[src/rtl/vend_ctrl_multi.sv]
// vend_ctrl_multi: N-product vending controller with credit accumulator,
// multi-denomination coin acceptance and greedy coin-by-coin change payout.
//
// Optional feature macro: VEND_TIMEOUT_EN
//   defined   -> inactivity counter refunds credit after TIMEOUT_CYC idle
//                cycles in ACCEPT with non-zero credit
//   undefined -> no counter, credit is held indefinitely
//
// Ports:
//   clk, reset       clock, asynchronous active-high reset
//   coin_valid       coin strobe (one cycle per coin)
//   coin_sel         00=1zl 01=2zl 10=5zl 11=invalid
//   sel_valid        product-select strobe
//   sel_idx          product index
//   cancel           refund request
//   chg_ready        hopper ready for one change coin
//   product_vld      one-hot product release pulse (N_PROD bits)
//   chg_valid        change coin offered
//   chg_coin         change coin denomination (coin_sel encoding)
//   coin_reject      pulse: last coin returned unaccepted
//   sel_err          pulse: out-of-range product index
//   credit           current credit in coin units
//   state_o          0=ACCEPT 1=VEND 2=CHANGE

module vend_ctrl_multi #(
    parameter int                     N_PROD      = 3,
    parameter int                     CW          = 8,
    parameter logic [N_PROD*CW-1:0]   PRICES      = {8'd5, 8'd3, 8'd2},
    parameter int                     MAX_CREDIT  = 20,
    parameter int                     TIMEOUT_CYC = 50_000_000,
    localparam int                    SW          = (N_PROD > 1) ? $clog2(N_PROD) : 1
) (
    input  logic              clk,
    input  logic              reset,
    input  logic              coin_valid,
    input  logic [1:0]        coin_sel,
    input  logic              sel_valid,
    input  logic [SW-1:0]     sel_idx,
    input  logic              cancel,
    input  logic              chg_ready,
    output logic [N_PROD-1:0] product_vld,
    output logic              chg_valid,
    output logic [1:0]        chg_coin,
    output logic              coin_reject,
    output logic              sel_err,
    output logic [CW-1:0]     credit,
    output logic [1:0]        state_o
);

    generate
        if (N_PROD < 1 || N_PROD > 16 || MAX_CREDIT >= (1 << CW)
            || MAX_CREDIT < 1 || TIMEOUT_CYC < 1 || CW < 3) begin : g_bad_cfg
            $error("vend_ctrl_multi: illegal parameter set");
        end
    endgenerate

    typedef enum logic [1:0] {
        ST_ACCEPT = 2'd0,
        ST_VEND   = 2'd1,
        ST_CHANGE = 2'd2
    } state_t;

    localparam int NTAB = 1 << SW;

    state_t          state;
    state_t          state_nx;
    logic [CW-1:0]   credit_nx;
    logic [SW-1:0]   sel_reg;
    logic [SW-1:0]   sel_reg_nx;
    logic            sel_set;
    logic            sel_set_nx;
    logic            coin_reject_nx;
    logic            sel_err_nx;

    logic [2:0]      coin_val;
    logic [CW:0]     coin_sum;
    logic            coin_ok;
    logic            sel_in_range;
    logic            sel_ok;
    logic            sel_bad;
    logic [CW-1:0]   credit_add;
    logic [CW-1:0]   price;
    logic            vend_go;
    logic            cancel_go;
    logic            tmo;
    logic [1:0]      chg_dec;
    logic [CW-1:0]   chg_amt;

    // Price table padded to a power of two so sel_reg never indexes
    // past the end; padding entries are unreachable.
    logic [CW-1:0]   price_tab [NTAB];

    generate
        for (genvar g = 0; g < NTAB; g++) begin : g_tab
            if (g < N_PROD) begin : g_real
                assign price_tab[g] = PRICES[g*CW +: CW];
            end else begin : g_pad
                assign price_tab[g] = '0;
            end
        end
    endgenerate

    assign price = price_tab[sel_reg];

    always_comb begin
        coin_val = 3'd0;
        unique case (coin_sel)
            2'b00:   coin_val = 3'd1;
            2'b01:   coin_val = 3'd2;
            2'b10:   coin_val = 3'd5;
            default: coin_val = 3'd0;
        endcase
    end

    // One extra bit so the ceiling compare cannot wrap.
    assign coin_sum     = {1'b0, credit} + (CW+1)'(coin_val);
    assign coin_ok      = coin_valid && (coin_sel != 2'b11)
                          && (state == ST_ACCEPT)
                          && (coin_sum <= (CW+1)'(MAX_CREDIT));
    assign sel_in_range = 32'(sel_idx) < N_PROD;
    assign sel_ok       = sel_valid && (state == ST_ACCEPT) && sel_in_range;
    assign sel_bad      = sel_valid && (state == ST_ACCEPT) && !sel_in_range;
    assign credit_add   = coin_ok ? coin_sum[CW-1:0] : credit;
    assign vend_go      = sel_set && (credit >= price);

    // A coin arriving with the cancel is added first, then refunded too.
    assign cancel_go    = (cancel || tmo) && (credit_add != '0);

    // Greedy change denomination, decoded from the registered credit so
    // it stays stable while the hopper stalls.
    always_comb begin
        chg_dec = 2'b00;
        chg_amt = CW'(1);
        if (credit >= CW'(5)) begin
            chg_dec = 2'b10;
            chg_amt = CW'(5);
        end else if (credit >= CW'(2)) begin
            chg_dec = 2'b01;
            chg_amt = CW'(2);
        end
    end

`ifdef VEND_TIMEOUT_EN
    localparam int TW = (TIMEOUT_CYC > 1) ? $clog2(TIMEOUT_CYC) : 1;

    logic [TW-1:0] tmo_cnt;

    assign tmo = (state == ST_ACCEPT) && (credit != '0)
                 && (tmo_cnt == TW'(TIMEOUT_CYC - 1));

    always_ff @(posedge clk or posedge reset) begin
        if (reset) begin
            tmo_cnt <= '0;
        end else if (state != ST_ACCEPT || credit == '0
                     || coin_ok || sel_ok || tmo) begin
            tmo_cnt <= '0;
        end else begin
            tmo_cnt <= tmo_cnt + TW'(1);
        end
    end
`else
    assign tmo = 1'b0;
`endif

    always_comb begin
        state_nx       = state;
        credit_nx      = credit;
        sel_reg_nx     = sel_reg;
        sel_set_nx     = sel_set;
        coin_reject_nx = coin_valid && !coin_ok;
        sel_err_nx     = sel_bad;
        unique case (state)
            ST_ACCEPT: begin
                credit_nx = credit_add;
                if (cancel_go) begin
                    state_nx   = ST_CHANGE;
                    sel_set_nx = 1'b0;
                end else if (vend_go) begin
                    // Selection is frozen on the vend edge so the product
                    // released is the one whose price was checked.
                    state_nx = ST_VEND;
                end else if (sel_ok) begin
                    sel_reg_nx = sel_idx;
                    sel_set_nx = 1'b1;
                end
            end
            ST_VEND: begin
                credit_nx  = credit - price;
                sel_set_nx = 1'b0;
                state_nx   = (credit != price) ? ST_CHANGE : ST_ACCEPT;
            end
            ST_CHANGE: begin
                if (chg_ready) begin
                    credit_nx = credit - chg_amt;
                    if (credit == chg_amt) begin
                        state_nx = ST_ACCEPT;
                    end
                end
            end
            default: begin
                state_nx = ST_ACCEPT;
            end
        endcase
    end

    always_ff @(posedge clk or posedge reset) begin
        if (reset) begin
            state       <= ST_ACCEPT;
            credit      <= '0;
            sel_reg     <= '0;
            sel_set     <= 1'b0;
            coin_reject <= 1'b0;
            sel_err     <= 1'b0;
        end else begin
            state       <= state_nx;
            credit      <= credit_nx;
            sel_reg     <= sel_reg_nx;
            sel_set     <= sel_set_nx;
            coin_reject <= coin_reject_nx;
            sel_err     <= sel_err_nx;
        end
    end

    always_comb begin
        product_vld = '0;
        if (state == ST_VEND) begin
            for (int i = 0; i < N_PROD; i++) begin
                if (sel_reg == SW'(i)) begin
                    product_vld[i] = 1'b1;
                end
            end
        end
    end

    // CHANGE is only ever entered with credit > 0 and left on the payout
    // that empties it, so the state alone qualifies chg_valid.
    assign chg_valid = (state == ST_CHANGE);
    assign chg_coin  = (state == ST_CHANGE) ? chg_dec : 2'b00;
    assign state_o   = state;

endmodule

[config.mk]
export PLATFORM = ihp-sg13g2
export DESIGN_NAME = vend_ctrl_multi
export DESIGN_NICKNAME = d
export VERILOG_FILES = /design/src/rtl/vend_ctrl_multi.sv
export SDC_FILE = /design/constraint.sdc
export NUM_CORES = 1
export LEC_CHECK = 0
export ABC_CLOCK_PERIOD_IN_PS = 3100
export BUFFER_PORTS_ARGS = -buffer_cell sg13g2_buf_2
export CORE_MARGIN = 20
export CORE_UTILIZATION = 62
export DETAILED_ROUTE_END_ITERATION = 12
export PLACE_DENSITY = 0.86
export SKIP_LAST_GASP = 1
export SYNTH_ARGS = -nofsm -noshare
export SYNTH_HDL_FRONTEND = slang
export SYNTH_SLANG_ARGS = --single-unit
[constraint.sdc]
create_clock -name clk -period 3.1 [get_ports clk]
set_input_delay 0.62 -clock clk [delete_from_list [all_inputs] [get_ports clk]]
set_output_delay 0.62 -clock clk [all_outputs]
set_load 0.03 [all_outputs]
# Word-level counts from Yosys, hierarchy flattened
# Index checks and enable logic that the tools add are counted.
# totals
reg_bits,15
latch_bits,0
ram_bits,0
rom_bits,0
in_bits,10
out_inout_bits,18
wordCells,79
mem_count,0
# op_classes
n_addsub,3
n_mul,0
div,0
magnitude_cmp,6
eq_ne,14
shift,0
mux,26
bitwise,3
n_reduce_logical,21
# op_table
cell,n
2-to-1 mux 8 bit,4
case mux 8 bit (3 select lines),1
binary-select mux 8 bit (select 2 bit),1
2-to-1 mux 2 bit,8
subtractor 8 bit,2
adder 8 x 3 -> 9 bit,1
"<= comparator 9 x 5 -> 1 bit, second input constant",1
logical AND 1 bit,9
"!= test 3 bit, second input constant",3
case mux 3 bit (3 select lines),1
== test 8 bit,1
">= comparator 8 x 2 -> 1 bit, second input constant",1
">= comparator 8 x 3 -> 1 bit, second input constant",1
>= comparator 8 bit,1
!= test 8 bit,1
nonzero test 8 bit,1
2-to-1 mux 1 bit,7
"== test 2 x 1 -> 1 bit, second input constant",3
"== test 2 bit, second input constant",3
zero test 2 bit,3
2-to-1 mux 3 bit,2
case mux 2 bit (3 select lines),1
AND reduction 3 bit,2
"!= test 2 bit, second input constant",2
11 further kinds,13

# Logic depth before layout (Yosys ltp)
# Gate-level depths: netlist of run 1.
# logic_depth
word_depth,10
mapped_depth,9
ltp_nobuf,8

# Worst setup path before layout of run 1
# OpenSTA, ideal clock, no wires.
# synth_timing
path_kind,flip-flop to output port
startpoint,reg credit[1]
endpoint,out chg_coin[0]
arrival_time_ps,1134
t_required_ps,2480
slack_ps,1346
stages_incl_launch_ff,6
n_path_buf,2
path_cell_list,dfrbpq_1 -> buf_8 -> buf_1 -> nor2b_1 -> a21oi_1 -> nor3_1
# synth_between
elab_chain_len,4
elab_cells_between_ends,5
classes_between,2 x order compare; 3 x mux
# synth_rtl
item,line,text
"start, declared",46,"output logic [CW-1:0] credit,"
"start signal, assigned",216,credit <= credit_nx;
>= comparator 8 x 2 -> 1 bit,137,end else if (credit >= CW'(2)) begin
2-to-1 mux 1 bit,137,
2-to-1 mux 2 bit (*),134,if (credit >= CW'(5)) begin
2-to-1 mux 2 bit (*),238,assign chg_coin = (state == ST_CHANGE) ? chg_dec : 2'b00;
"end, declared",43,"output logic [1:0] chg_coin,"
# Mark *: on every way between the ends. The rest lies on a longest branch, timed or not.

# Worst setup path after layout of run 1
# layout_timing
startpoint,in coin_sel[0]
endpoint,reg sel_set
# layout_between
elab_chain_len,10
elab_cells_between_ends,18
classes_between,1 x add/sub; 1 x order compare; 5 x eq/ne; 4 x mux; 7 x reduce/logical
# layout_rtl
item,line,text
"start, declared",36,"input logic [1:0] coin_sel,"
"== test 2 bit, or another cell as far along",107,unique case (coin_sel)
case mux 3 bit (3 select lines),107,
adder 8 x 3 -> 9 bit,116,"assign coin_sum = {1'b0, credit} + (CW+1)'(coin_val);"
<= comparator 9 x 5 -> 1 bit,119,&& (coin_sum <= (CW+1)'(MAX_CREDIT));
logical AND 1 bit,119,
2-to-1 mux 8 bit (*),123,assign credit_add = coin_ok ? coin_sum[CW-1:0] : credit;
nonzero test 8 bit (*),127,assign cancel_go = (cancel || tmo) && (credit_add != '0);
logical AND 1 bit (*),127,
!= test 3 bit (no source line) / 2-to-1 mux 1 bit (equally long branches),n/a,
AND reduction 3 bit (no source line) / case mux 1 bit (2 select lines) (equally long branches),n/a,
"end signal, assigned",218,sel_set <= sel_set_nx;
"end, declared",70,logic sel_set;
# Marked as above.
# A chain may end at the register's enable or synchronous reset.

==> results of run 1 <==
-- power breakdown --
group	total (mW)	switching (mW)	internal (mW)
logic	0.644	0.398	0.246
clock network	0.0764	0.0435	0.0329
registers	0.444	0.0729	0.371
total	1.16	0.515	0.650
-- through the flow --
step / setup slack [ps] / hold slack (ps)
floorplan: 1350 / 298
global placement: 1210 / 318
detailed placement: 1130 / 332
CTS: 1270 / 348
global route: 1160 / 353
finish: 1270 / 342
-- cells by family (layout without fill, tap and decap cells) --
logic type / count (synthesis) / count (layout) / synth area share (%)
buffers and inverters: 25 / 58 / 8.61
flip-flops: 15 / 15 / 29.1
AO/OA/AOI/OAI: 62 / 62 / 25.6
AND/OR/NAND/NOR: 84 / 84 / 30.1
multiplexers: 2 / 2 / 1.43
XOR/XNOR: 9 / 9 / 5.17
-- final timing paths --
check | start | end | slack (ps)
worst max-delay path | coin_sel[0] | sel_set | 1270
worst min-delay path | credit[7] | credit[7] | 340
worst max register to register | credit[1] | sel_set | 1500
worst min register to register | credit[7] | credit[7] | 340
max in group asynchronous | reset | sel_reg[1] | 1970
min in group asynchronous | reset | coin_reject | 820
-- layer usage --
| layer | vias to the layer above | global-route usage (%) | wire [um] |
|---|---|---|---|
| Metal1 | 760 | - | - |
| Metal5 | - | 0 | 0 |
| Metal4 | 0 | 0 | 273 |
| Metal2 | 696 | 18.7 | 2760 |
| Metal3 | 57 | 10.8 | 2410 |
-- synthesized netlist by cell type (all sizes together) (6+ instances only) --
library cell  number
xnor2              7
a21o               6
nor2b              8
a22oi              8
nand3              9
or2                7
o21ai             27
dfrbpq            15
and2               8
nor3               7
a221oi             6
nor2              12
buf               10
nand2b            10
nand2             16
inv               15
a21oi             15
-- layout make-up --
type	count	area, um^2	share of cell area [%]
sequential	15	735	26.6
multi-input combinational	157	1580	57.1
inverter	15	81.6	2.96
clock buffer	5	45.4	1.64
clock inverter	1	5.44	0.197
timing repair buffer	37	318	11.5
==> impl_metrics.tcl, run 1 <==
set metrics [dict create \
    wirelength_um 5440 \
    largest_reg_flops 8 \
    postCtsSetupBuffers 0 \
    port_buffers 27 \
    path_delay_family "compound AO/OA/AOI/OAI gates" \
    cts-hold-fix-buffers 0 \
    dieArea_um2 10800 \
    yosysTopAreaCellShare_pct 29.1 \
    ys_seq_area_share_pct 29.1 \
    finalCritPeriodShare_pct 59.1 \
    cts_buffers 5 \
    drc 0 \
    max-slew-margin-rel_pct 88.2 \
    worst_pin_slew_ps 297 \
    max_stage_delay_ps 200 \
    critPathKind "input pin to flop" \
    fin_tns_setup_ps 0 \
    clockBufferDepth 2 \
    hpwl_um 4400 \
    wl_per_cell_um 23.6 \
    synthFlopType "dfrbpq_1" \
    grt.total_usage_pct 7.12 \
    nFillCells 192 \
    core-area_um2 3830 \
    cp-end-kind "flop" \
    grt_pass1_vias 1459 \
    cts_tree "built" \
    avgViaCountPerCell 6.58 \
    p_leak_nw 80.8 \
    final_common_cell "buf_2" \
    netlist_area_um2 2530 \
    ant_nets 0 \
    die_w_um 104 \
    start_kind "input pin" \
    p_per_area_nw_per_um2 422 \
    ys_seq_elements 15 \
    cp_max_fo 6 \
    gp_congestion 0.519 \
    synth_area_leaders "dfrbpq_1 (29%), o21ai_1 (9.7%), nand2_1 (4.6%)" \
    num_vias 1513 \
    fin_crit_ps 1830 \
    fin_util_pct 72.1 \
    fin_cells 230 \
    initial_core_util_pct 66.0 \
    num_io_pins 28 \
    drt_pre_antenna_iters 4 \
    post_cts_resized 0 \
    drv_fanout 0 \
    yosys.area.top_type "dfrbpq_1" \
    rsz0062_at_grt "no" \
    syn_nets 207 \
    dp.cells 224 \
    initialDrtViolationCount 133 \
    clock_sinks 15 \
    antenna_found_initial 0 \
    worst_ep_arrival_time_ps 1870 \
    max_freq_ghz 0.546 \
    fin_area_um2 2760 \
    r2r_cells 8 \
    fin_nets 241 \
    cts-root-buf "buf_2" \
    n_antenna_cell 0 \
    cp.required_ps 3140 \
    n_tap_cell 0 \
    rows 16 \
    hold_path_class "flop to flop" \
    power_mw 1.16 \
    outcome "complete, no violations" \
    hold-path-cell-count 1 \
    place_area_um2 2710 \
    clk_pin_slew_ps 50 \
    vdd_drop_max_mv 4.21 \
    syn_avg_cell_area_um2 12.8 \
    htree_levels 2 \
    ys_types 32 \
    synth_cells 197 \
    overflow 0 \
    hold_viol 0 \
    syn_to_final_growth_pct 9.18 \
    clk_latency_ps 180 \
    grt_pass1_wl_um 8830 \
    crit_buf_inv 3 \
    yosysWarnings 1 \
    slew_viol_final 0 \
    slowest_stage "o21ai_1" \
    clock_skew_ps 10.2 \
    worstPathCellList "buf_2, buf_1, inv_1, a221oi_1, a21oi_2, or2_1, o21ai_1, a21oi_2, a221oi_1" \
    drv_cap 0 \
    drive_gt1_share_pct 17.0 \
    die_h_um 104 \
    setup_viol 0 \
    cp_num_cells 9 \
    grt_max_degree 9 \
    final_cell_mix "buf_2 (32), o21ai_1 (27), inv_1 (16), nand2_1 (16), dfrbpq_1 (15)" \
]
No activity file was read; power rests on OpenSTA's default activity.
==> inputs of run 2 (changes only) <==
Settings changed: ABC_CLOCK_PERIOD_IN_PS 3100 to 1500, CORE_UTILIZATION 62 to 52, PLACE_DENSITY 0.86 to 0.77.
Clock period 3.1 ns to 1.5 ns, I/O delays scaled along.
==> run 2 against run 1 <==
Clock skew grew 4.2 ps; core utilization shrank 3.2 points; power grew 130%; clock power grew 110%; worst hold slack lost 70 ps; non-clock buffer count grew 30; via count grew 6.8%; register-to-register slack lost 1400 ps; cell count grew 13%; largest power group unchanged.
==> impl_metrics.tcl, run 2 (synthesized netlist as in run 1, its figures left out) <==
set metrics [dict create \
    r2r_setup_slack_ps 100 \
    n_antenna_cell 0 \
    worst_ep_arrival_time_ps 1140 \
    clk_pin_slew_ps 60 \
    fin_nets 271 \
    die_w_um 110 \
    max-slew-margin-rel_pct 88.5 \
    overflow 0 \
    hpwl_um 4840 \
    num_vias 1616 \
    wl_metal3_um 2580 \
    grt_pass1_wl_um 9830 \
    drive_gt1_share_pct 22.7 \
    multi_input_area_um2 1600 \
    wirelength_um 6010 \
    setup_viol 0 \
    initial_core_util_pct 56.9 \
    cp-end-kind "primary output" \
    p_per_area_nw_per_um2 857 \
    avgViaCountPerCell 6.22 \
    finalCritPeriodShare_pct 95.8 \
    final_cell_mix "buf_2 (40), buf_1 (30), o21ai_1 (27)" \
    port_buffers 27 \
    rr_startpoint "state_o[1]" \
    critPathKind "flop to primary output" \
    rows 17 \
    vdd_drop_max_mv 8.95 \
    outcome "complete, no violations" \
    final_common_cell "buf_2" \
    cp_max_fo 5 \
    grt.total_usage_pct 7.04 \
    dieArea_um2 12000 \
    p_leak_nw 102 \
    grt_max_degree 9 \
    holdCritStartpoint "sel_idx[0]" \
    whs_endpoint "sel_err" \
    fin_crit_ps 1440 \
    syn_to_final_growth_pct 21.0 \
    hold_viol 0 \
    r2r_cells 9 \
    max_freq_ghz 0.696 \
    clock_skew_ps 14.3 \
    slew_viol_final 0 \
    antenna_found_initial 0 \
    grt_pass1_vias 1632 \
    cts-root-buf "buf_2" \
    seqCellArea_um2 742 \
    drc 0 \
    clk_latency_ps 190 \
    die_h_um 110 \
    nFillCells 234 \
    n_tap_cell 0 \
    htree_levels 2 \
    cts-hold-fix-buffers 0 \
    fin_cells 260 \
    drv_cap 0 \
    cp.required_ps 1200 \
    rsz0062_at_grt "yes" \
    cts_tree "built" \
    wl_per_cell_um 23.1 \
    largest_reg_flops 8 \
    clock_sinks 15 \
    r2r-end "sel_reg[0]" \
    fin_tns_setup_ps 0 \
    hold-path-cell-count 2 \
    drv_fanout 0 \
    drt_pre_antenna_iters 4 \
    dr_wl_metal4_um 438 \
    gp_congestion 0.505 \
    dp.cells 243 \
    initialDrtViolationCount 132 \
    ant_nets 0 \
    drt-metal2-wl_um 2970 \
    hold_path_class "input pin to flop" \
    start_kind "flop" \
    clockBufferDepth 2 \
    cts_buffers 5 \
    worst_pin_slew_ps 289 \
    core-area_um2 4440 \
    num_io_pins 28 \
]
==> run 2: timing repair <==
item,CTS,global route
gates resized for setup,4,8
endpoints found under the setup margin,1,8
setup buffers,1,10
pin swaps,0,7
==> run 2: how the worst max path moves through the flow <==
| stage | end | slack, ps | startpoint |
|---|---|---|---|
| 2_1_floorplan | credit[0] | 4 | credit[1] |
| 5_1_grt | chg_coin[1] | -10 | credit[5] |
| 4_1_cts | sel_reg[0] | 20 | credit[0] |
| 6_report | chg_coin[1] | 60 | credit[5] |
| 3_3_place_gp | sel_reg[0] | 40 | coin_sel[1] |
| 3_5_place_dp | sel_reg[1] | -20 | coin_sel[0] |
==> run 2: power breakdown <==
| group | switching [mW] | internal [mW] |
|---|---|---|
| Combinational | 0.930 | 0.634 |
| Clock | 0.0912 | 0.0678 |
| Sequential | 0.126 | 0.776 |
| Total | 1.15 | 1.48 |
==> run 2: metrics by stage <==
| step | total power, mW | utilization [%] | hold slack, ps | cell area (um^2) | setup slack, ps |
|---|---|---|---|---|---|
| after floorplan | 1.93 | - | 298 | 2530 | 3.93 |
| after global placement | 2.32 | 65.0 | 312 | 2890 | 35.0 |
| after detailed placement | 2.37 | 65.0 | 328 | 2890 | -18.0 |
| after CTS | 2.55 | 66.6 | 266 | 2960 | 18.0 |
| after global routing | 2.81 | 68.9 | 254 | 3060 | -11.6 |
| final | 2.62 | 68.9 | 272 | 3060 | 62.7 |
==> run 2: worst max-delay path, cell delays in order, from the launching register on <==
cell and delay, ps:
dfrbpq_2 220, nor4_2 240, and2_2 190, buf_1 110, a21oi_1 80, buf_2 120
==> run 2: cell type report <==
class                   count  area share (%)
clock inverters             1           0.178
clock buffers               5            1.48
flip-flops and latches     15            24.2
multi-input cells         157            52.4
repair buffers             67            19.0
inverters                  15            2.67
==> run 2: per-layer routing <==
metal / track usage [%] / part of all wire (%) / vias to the layer above
Metal1: - / - / 821
Metal2: 17.7 / 49 / 717
Metal3: 10.7 / 43 / 76
Metal4: 0.790 / 7.3 / 2
Metal5: 0 / 0.27 / -
==> inputs of run 3 (changes only) <==
Settings changed: CORE_UTILIZATION 52 to 45, PLACE_DENSITY 0.77 to 0.68.
==> run 3 against run 2 <==
Sequential cell count is the same; clock power grew 40%; final area is 3.5% lower; power is 1.8% lower; sequential share of layout area rose by 0.76 points; die area grew 9.8%.
==> impl_metrics.tcl, run 3 (synthesized netlist as in run 1, its figures left out) <==
set metrics [dict create \
    syn_to_final_growth_pct 16.8 \
    nFillCells 324 \
    cts_tree "built" \
    wl_per_cell_um 23.2 \
    drv_fanout 0 \
    antenna_found_initial 0 \
    largest_reg_flops 8 \
    overflow 0 \
    hold_viol 0 \
    avgViaCountPerCell 6.28 \
    initial_core_util_pct 47.3 \
    critPathKind "flop to primary output" \
    ant_nets 0 \
    fin_cells 250 \
    grt_pass1_vias 1562 \
    die_w_um 115 \
    vdd_drop_max_mv 6.19 \
    seqCellArea_um2 738 \
    hold_path_class "input pin to flop" \
    num_io_pins 28 \
    clockBufferDepth 2 \
    initialDrtViolationCount 92 \
    start_kind "flop" \
    max-slew-margin-rel_pct 90.5 \
    max_freq_ghz 0.685 \
    p_leak_nw 162 \
    worst_pin_slew_ps 239 \
    clock_skew_ps 6.07 \
    final_common_cell "buf_2" \
    grt_pass1_wl_um 9260 \
    drive_gt1_share_pct 18.8 \
    clk_pin_slew_ps 40 \
    outcome "complete, no violations" \
    core-area_um2 5340 \
    clock_sinks 15 \
    worst_ep_arrival_time_ps 1160 \
    drt_pre_antenna_iters 4 \
    fin_nets 261 \
    fin_crit_ps 1460 \
    rsz0062_at_grt "yes" \
    gp_congestion 0.491 \
    drv_cap 0 \
    rows 19 \
    num_vias 1571 \
    hpwl_um 4620 \
    grt.total_usage_pct 6.31 \
    power_mw 2.58 \
    drc 0 \
    clk_latency_ps 190 \
    grt_max_degree 9 \
    cts-root-buf "buf_4" \
    p_per_area_nw_per_um2 873 \
    setup_viol 0 \
    dp.cells 242 \
    finalCritPeriodShare_pct 97.4 \
    final_cell_mix "buf_2 (31), o21ai_1 (27), buf_1 (26)" \
    n_tap_cell 0 \
    cp-end-kind "primary output" \
    die_h_um 115 \
    slew_viol_final 0 \
    n_antenna_cell 0 \
    cp_max_fo 5 \
    wirelength_um 5810 \
    cts_buffers 5 \
    multi_input_area_um2 1590 \
    port_buffers 27 \
    cts-hold-fix-buffers 0 \
    hold_ws_ps 281 \
    htree_levels 2 \
    cp.required_ps 1200 \
    dieArea_um2 13200 \
]
==> run 3: per-layer routing <==
layer | up-vias | global-route usage [%] | wire, um
Metal5 | - | 0 | 10
Metal4 | 2 | 0.224 | 292
Metal3 | 59 | 10.1 | 2670
Metal2 | 704 | 15.6 | 2830
Metal1 | 806 | - | -
==> run 3: layout make-up <==
type / count / share of cell area [%]
flip-flops and latches: 15 / 25.0
inverters: 15 / 2.76
clock buffers: 5 / 2.46
repair buffers: 57 / 15.9
clock inverters: 1 / 0.184
multi-input cells: 157 / 53.7
==> run 3: metrics by stage <==
stage	TNS (ps)	util [%]	setup slack [ps]	cell area, um^2
floorplan	0	-	3.93	2530
finish	0	55.3	39.2	2950
CTS	0	54.8	11.0	2930
detailed placement	0	53.3	12.6	2850
global placement	0	53.3	19.3	2850
global route	-103	55.3	-55.3	2950
==> run 3: timing repair <==
| item | 4_1_cts | 5_1_grt |
|---|---|---|
| setup buffers | 0 | 2 |
| endpoints found under the setup margin | 0 | 5 |
| gates resized for setup | 0 | 4 |
==> run 3: power breakdown <==
part | internal, mW | switching (mW)
Clock | 0.124 | 0.0983
Combinational | 0.569 | 0.867
Sequential | 0.774 | 0.146
==> run 3: worst max-delay path, stage by stage (launching register included) <==
cell,delay [ps]
dfrbpq_1,230
nor4_2,220
and2_2,200
buf_1,120
a21oi_1,80
buf_2,120
==> run 3: worst paths after layout <==
| check | from | slack (ps) | endpoint | depth (start not counted) |
|---|---|---|---|---|
| worst min register to register | credit[7] | 330 | credit[7] | 1 |
| min in group asynchronous | reset | 480 | credit[0] | 2 |
| worst min-delay path | coin_valid | 280 | coin_reject | 2 |
| worst max-delay path | credit[5] | 40 | chg_coin[1] | 5 |
| max in group asynchronous | reset | 800 | credit[6] | 3 |
| worst max register to register | state_o[1] | 60 | sel_set | 7 |
